[config.mk]
export PLATFORM = asap7
export DESIGN_NAME = multiplier_32b_reg_pp
export DESIGN_NICKNAME = d
export VERILOG_FILES = /design/src/rtl/multiplier_32b_reg_pp.sv
export SDC_FILE = /design/constraint.sdc
export NUM_CORES = 2
export LEC_CHECK = 0
export BUFFER_PORTS_ARGS = -buffer_cell BUFx2_ASAP7_75t_R
export CAP_MARGIN = 25
export CORE_UTILIZATION = 60
export CORNER = TC
export DETAILED_ROUTE_END_ITERATION = 12
export HOLD_SLACK_MARGIN = 15.0
export PLACE_DENSITY = 0.86
export SLEW_MARGIN = 25
export SYNTH_ARGS = -nofsm -noshare
export SYNTH_HDL_FRONTEND = slang
export SYNTH_SLANG_ARGS = --single-unit
[constraint.sdc]
# times in ps, capacitances in fF
create_clock -name iClk -period 3220 [get_ports iClk]
set_input_delay 322 -clock iClk [delete_from_list [all_inputs] [get_ports iClk]]
set_output_delay 322 -clock iClk [all_outputs]
set_load 2 [all_outputs]
[src/rtl/multiplier_32b_reg_pp.sv]
// multiplier_32b_reg_pp
//   Unsigned 32x32 -> 64-bit multiplier with a single output register
//   (one clock of latency, one product per cycle).
//   The 32 partial products are reduced by a balanced binary adder tree
//   in one cycle and captured into the output register.
//
// Ports:
//   iClk    clock, rising edge
//   iRstN   synchronous active-low reset (clears oData)
//   iEn     1 = capture new product, 0 = hold
//   iClr    synchronous clear of oData (wins over iEn)
//   iData0  operand A, unsigned 32-bit
//   iData1  operand B, unsigned 32-bit
//   oData   registered product A*B, unsigned 64-bit
module multiplier_32b_reg_pp (
  input  logic                 iClk,
  input  logic                 iRstN,
  input  logic                 iEn,
  input  logic                 iClr,
  input  logic [32-1:0]        iData0,
  input  logic [32-1:0]        iData1,
  output logic [64-1:0]        oData
);

  localparam int unsigned OpW    = 32;
  localparam int unsigned ProdW  = 2 * OpW;
  // Heap-ordered tree: leaves at [OpW-1 .. 2*OpW-2], root at [0].
  localparam int unsigned NumNodes = 2 * OpW - 1;
  localparam int unsigned FirstLeaf = OpW - 1;

  logic [ProdW-1:0] treeNode [NumNodes];
  logic [ProdW-1:0] productC;

  // Partial-product generation followed by pairwise reduction to the root.
  always_comb begin
    for (int i = 0; i < int'(NumNodes); i++) begin
      treeNode[i] = '0;
    end
    for (int k = 0; k < int'(OpW); k++) begin
      treeNode[int'(FirstLeaf) + k] = iData1[k] ? (ProdW'(iData0) << k) : '0;
    end
    for (int n = int'(FirstLeaf) - 1; n >= 0; n--) begin
      treeNode[n] = treeNode[2 * n + 1] + treeNode[2 * n + 2];
    end
    productC = treeNode[0];
  end

  // Output register: reset, then clear, then enable, else hold.
  always_ff @(posedge iClk) begin
    if (!iRstN) begin
      oData <= '0;
    end else if (iClr) begin
      oData <= '0;
    end else if (iEn) begin
      oData <= productC;
    end
  end

endmodule

==> key figures <==
Outcome
  – Status: finished clean

Cells and area
  – Most flop-heavy register: oData
  – Max reg flops: between 60 and 70
  – Commonest non-fill, non-tap cell in the layout: AND2x2
  – N_diodes: 0
  – Share of cells above drive strength 1: 45.37%
  – Non-Filler Instances: roughly 7000
  – Regs by FF count: oData x64
  – Final net count: 7248
  – Commonest cells after routing, fill and taps aside: AND2x2 (1053), INVx1 (1032), XNOR2x2 (721)
  – Synthesis-to-finish area growth: -2.112%

Yosys
  – Synth Register Bits: 64
  – Synth area leaders: XNOR2x2 (15%), FAx1 (14%), AND2x2 (12%), AO32x1 (8.1%), BUFx2 (6.4%)
  – Syn nets: between 7000 and 8000
  – Syn Std Cell Area: 749.1 um^2
  – Netlist cell types: 48
  – Synthesized netlist cell count: 7103
  – Syn Area/Cell: 0.1055 um^2
  – Post-synthesis sequential area ratio: 2.491%
  – Yosys top cell area share: approximately 15%
  – Synth area leader: XNOR2x2
  – Most common flop cell mapped by yosys: DFFHQNx1
  – Async SR Flop Fraction: 0%
  – YS warnings: 1

Global route
  – Overflow after GRT: 0
  – Global-route wire length before repair: approximately 34000 um
  – Vias in the first global route: 57611
  – Largest net degree at the start of global routing: 88
  – GR Util All Layers: 19.60%

Critical path
  – Worst R2R Path Depth: 3
  – CP Buf/Inv Count: 7
  – Crit path launch type: input port
  – Worst path most repeated cell: AO32x1
  – Data required, critical path: approximately 3300 ps
  – R2r endpoint: oData[56]
  – Slowest stage delay, CP: between 80 and 90 ps
  – Max FO, Critical Path: 72
  – Data arrival time of the critical path: 1994 ps
  – CP Capture Type: flip-flop
  – Crit Path Category: in2reg
  – Crit-path slowest cell: FAx1
  – Reg2Reg Setup Slack: 3097 ps
  – Crit path max-delay family: compound AO/OA/AOI/OAI gates
  – Worst r2r src: oData[56]

Timing
  – Min Tclk post-route: 1948 ps
  – Setup violations, final: 0
  – Setup Skew: 0 ps
  – Max transition margin: 18.68%
  – RSZ-0062 raised after global routing: false
  – Final Cycle Share: 60.50%
  – Final hold vios: 0
  – Setup TNS: 0 ps
  – Max Slew Vio Count: 0
  – Maximum clock rate: 0.5133 GHz
  – Worst slew pin tran: 260.2 ps

Die
  – Die H: around 37 um
  – DIE WIDTH: 37.33 um
  – CORE AREA: ~1200 um^2
  – I/O pin total: 132
  – Initial Utilization: 60.52%
  – Row count: 130
  – Die ar.: 1394 um^2

Hold path
  – Hold Path Stages: 2
  – Worst min-delay path category: reg2reg
  – Hold Startpoint: oData[2]
  – Worst Hold Path EP: oData[2]

CTS
  – H-tree depth: 3
  – Num CTS Buffers: 9
  – CTS sink count: 64
  – PostCTS Resize Cnt: 0
  – CTS tree: built
  – Post-CTS Hold Buffers: 0
  – Clock transition at the registers of the reported paths: about 12 ps
  – Setup bufs post-CTS: 0
  – Skew-Pair Late Insertion Delay: 65 ps
  – Bufs on Longest Clock Path: 2
  – CTS root buf: BUFx8

Placed design
  – GPL Wtd Cong: 0.7368
  – Port buffer count: roughly 130
  – Post-DP HPWL: 17770 um
  – Placed cells: 6988

Drt
  – Via Count: 66599
  – DRT Pass-1 Iters: 7
  – # DRC: 0
  – Iter 0 DRT Violations: a little under 3000
  – Final ANT Viol Nets: 0
  – Via density: around 9.5
  – DRT Wirelength: 23630 um
  – Average wire per cell in the routed design: 3.373 um

Run
  – MaxCap Viol Count: 0
-- kinds of logic (layout without fill, tap and decap cells) --
family,after synthesis,after routing,share of synthesized area [%]
flip-flops,64,64,2.491
AO/OA/AOI/OAI,1860,1860,27.19
AND/OR/NAND/NOR,2019,2019,23.82
adder cells (fa/ha/maj),573,573,14.95
buffers and inverters,1698,1275,12.51
XOR/XNOR,889,889,19.04
-- per-stage QoR --
stage | util (%) | area (um^2) | setup WS (ps) | hold slack, ps
after global routing | 59.24 | 733.3 | 1254 | 76.64
final | 59.24 | 733.3 | 1272 | 74.79
after floorplan | - | 749.1 | 1301 | 71.08
after CTS | 59.19 | 732.6 | 1312 | 74.46
after detailed placement | 58.84 | 728.3 | 1241 | 74.10
after global placement | 58.84 | 728.3 | 1261 | 73.46
-- layout make-up --
cell class              count  area, um^2
flip-flops and latches     64       18.66
inverters                1034       45.27
clock inverters             2      0.2333
clock buffers              14       4.141
well taps                 326       9.506
repair buffers            225       18.76
fillers                  6132       504.4
multi-input cells        5341       636.7
-- synth_stat cells, types with 2 or more instances --
master	instances
AND2x2	1053
INVx1	1033
XNOR2x2	721
BUFx2	662
AO21x1	544
AO32x1	520
FAx1	505
OA211x2	356
NAND2x1	244
NOR2x1	204
OA21x2	204
AND3x1	200
OR2x2	182
XOR2x2	167
AO22x1	76
OR3x1	76
MAJx2	68
DFFHQNx1	64
AOI21x1	38
AND4x1	30
OAI21x1	29
AO221x1	22
AOI22x1	19
OA22x2	9
AOI211x1	8
NOR3x1	8
OA31x2	8
OR4x1	8
AND5x1	6
AO31x2	6
OAI22x1	6
NAND3x1	5
AO33x2	3
AO211x2	2
AOI221x1	2
OA222x2	2
OR5x1	2
-- routing by layer --
layer  wire (um)  vias up  share of wire, %  GRT usage (%)
M4          6028     1417                26          13.79
M1             -    21696                 -              -
M3         10140     9170                43          35.56
M7            52        -              0.22         0.3340
M6           365       20               1.5          1.566
M2          5605    34091                24          39.98
M5          1439      205               6.1          6.598
-- worst register-to-register path: stages, from the launching register on --
cell and delay, ps:
DFFHQNx1 57, NOR2x1 14, AO21x1 28, AND2x2 20
-- worst max path at each step --
stage / start / to / slack, ps / cells after the start
2_1_floorplan: iData1[13] / oData[59] / 1301 / 51
3_3_place_gp: iData1[12] / oData[59] / 1261 / 46
3_5_place_dp: iData1[12] / oData[59] / 1241 / 46
4_1_cts: iData1[12] / oData[59] / 1312 / 46
5_1_grt: iData1[12] / oData[59] / 1254 / 46
6_report: iData1[12] / oData[59] / 1272 / 46
Power is not shown: default switching activity piles up to over one toggle a cycle in this logic, so the estimate is an artifact.
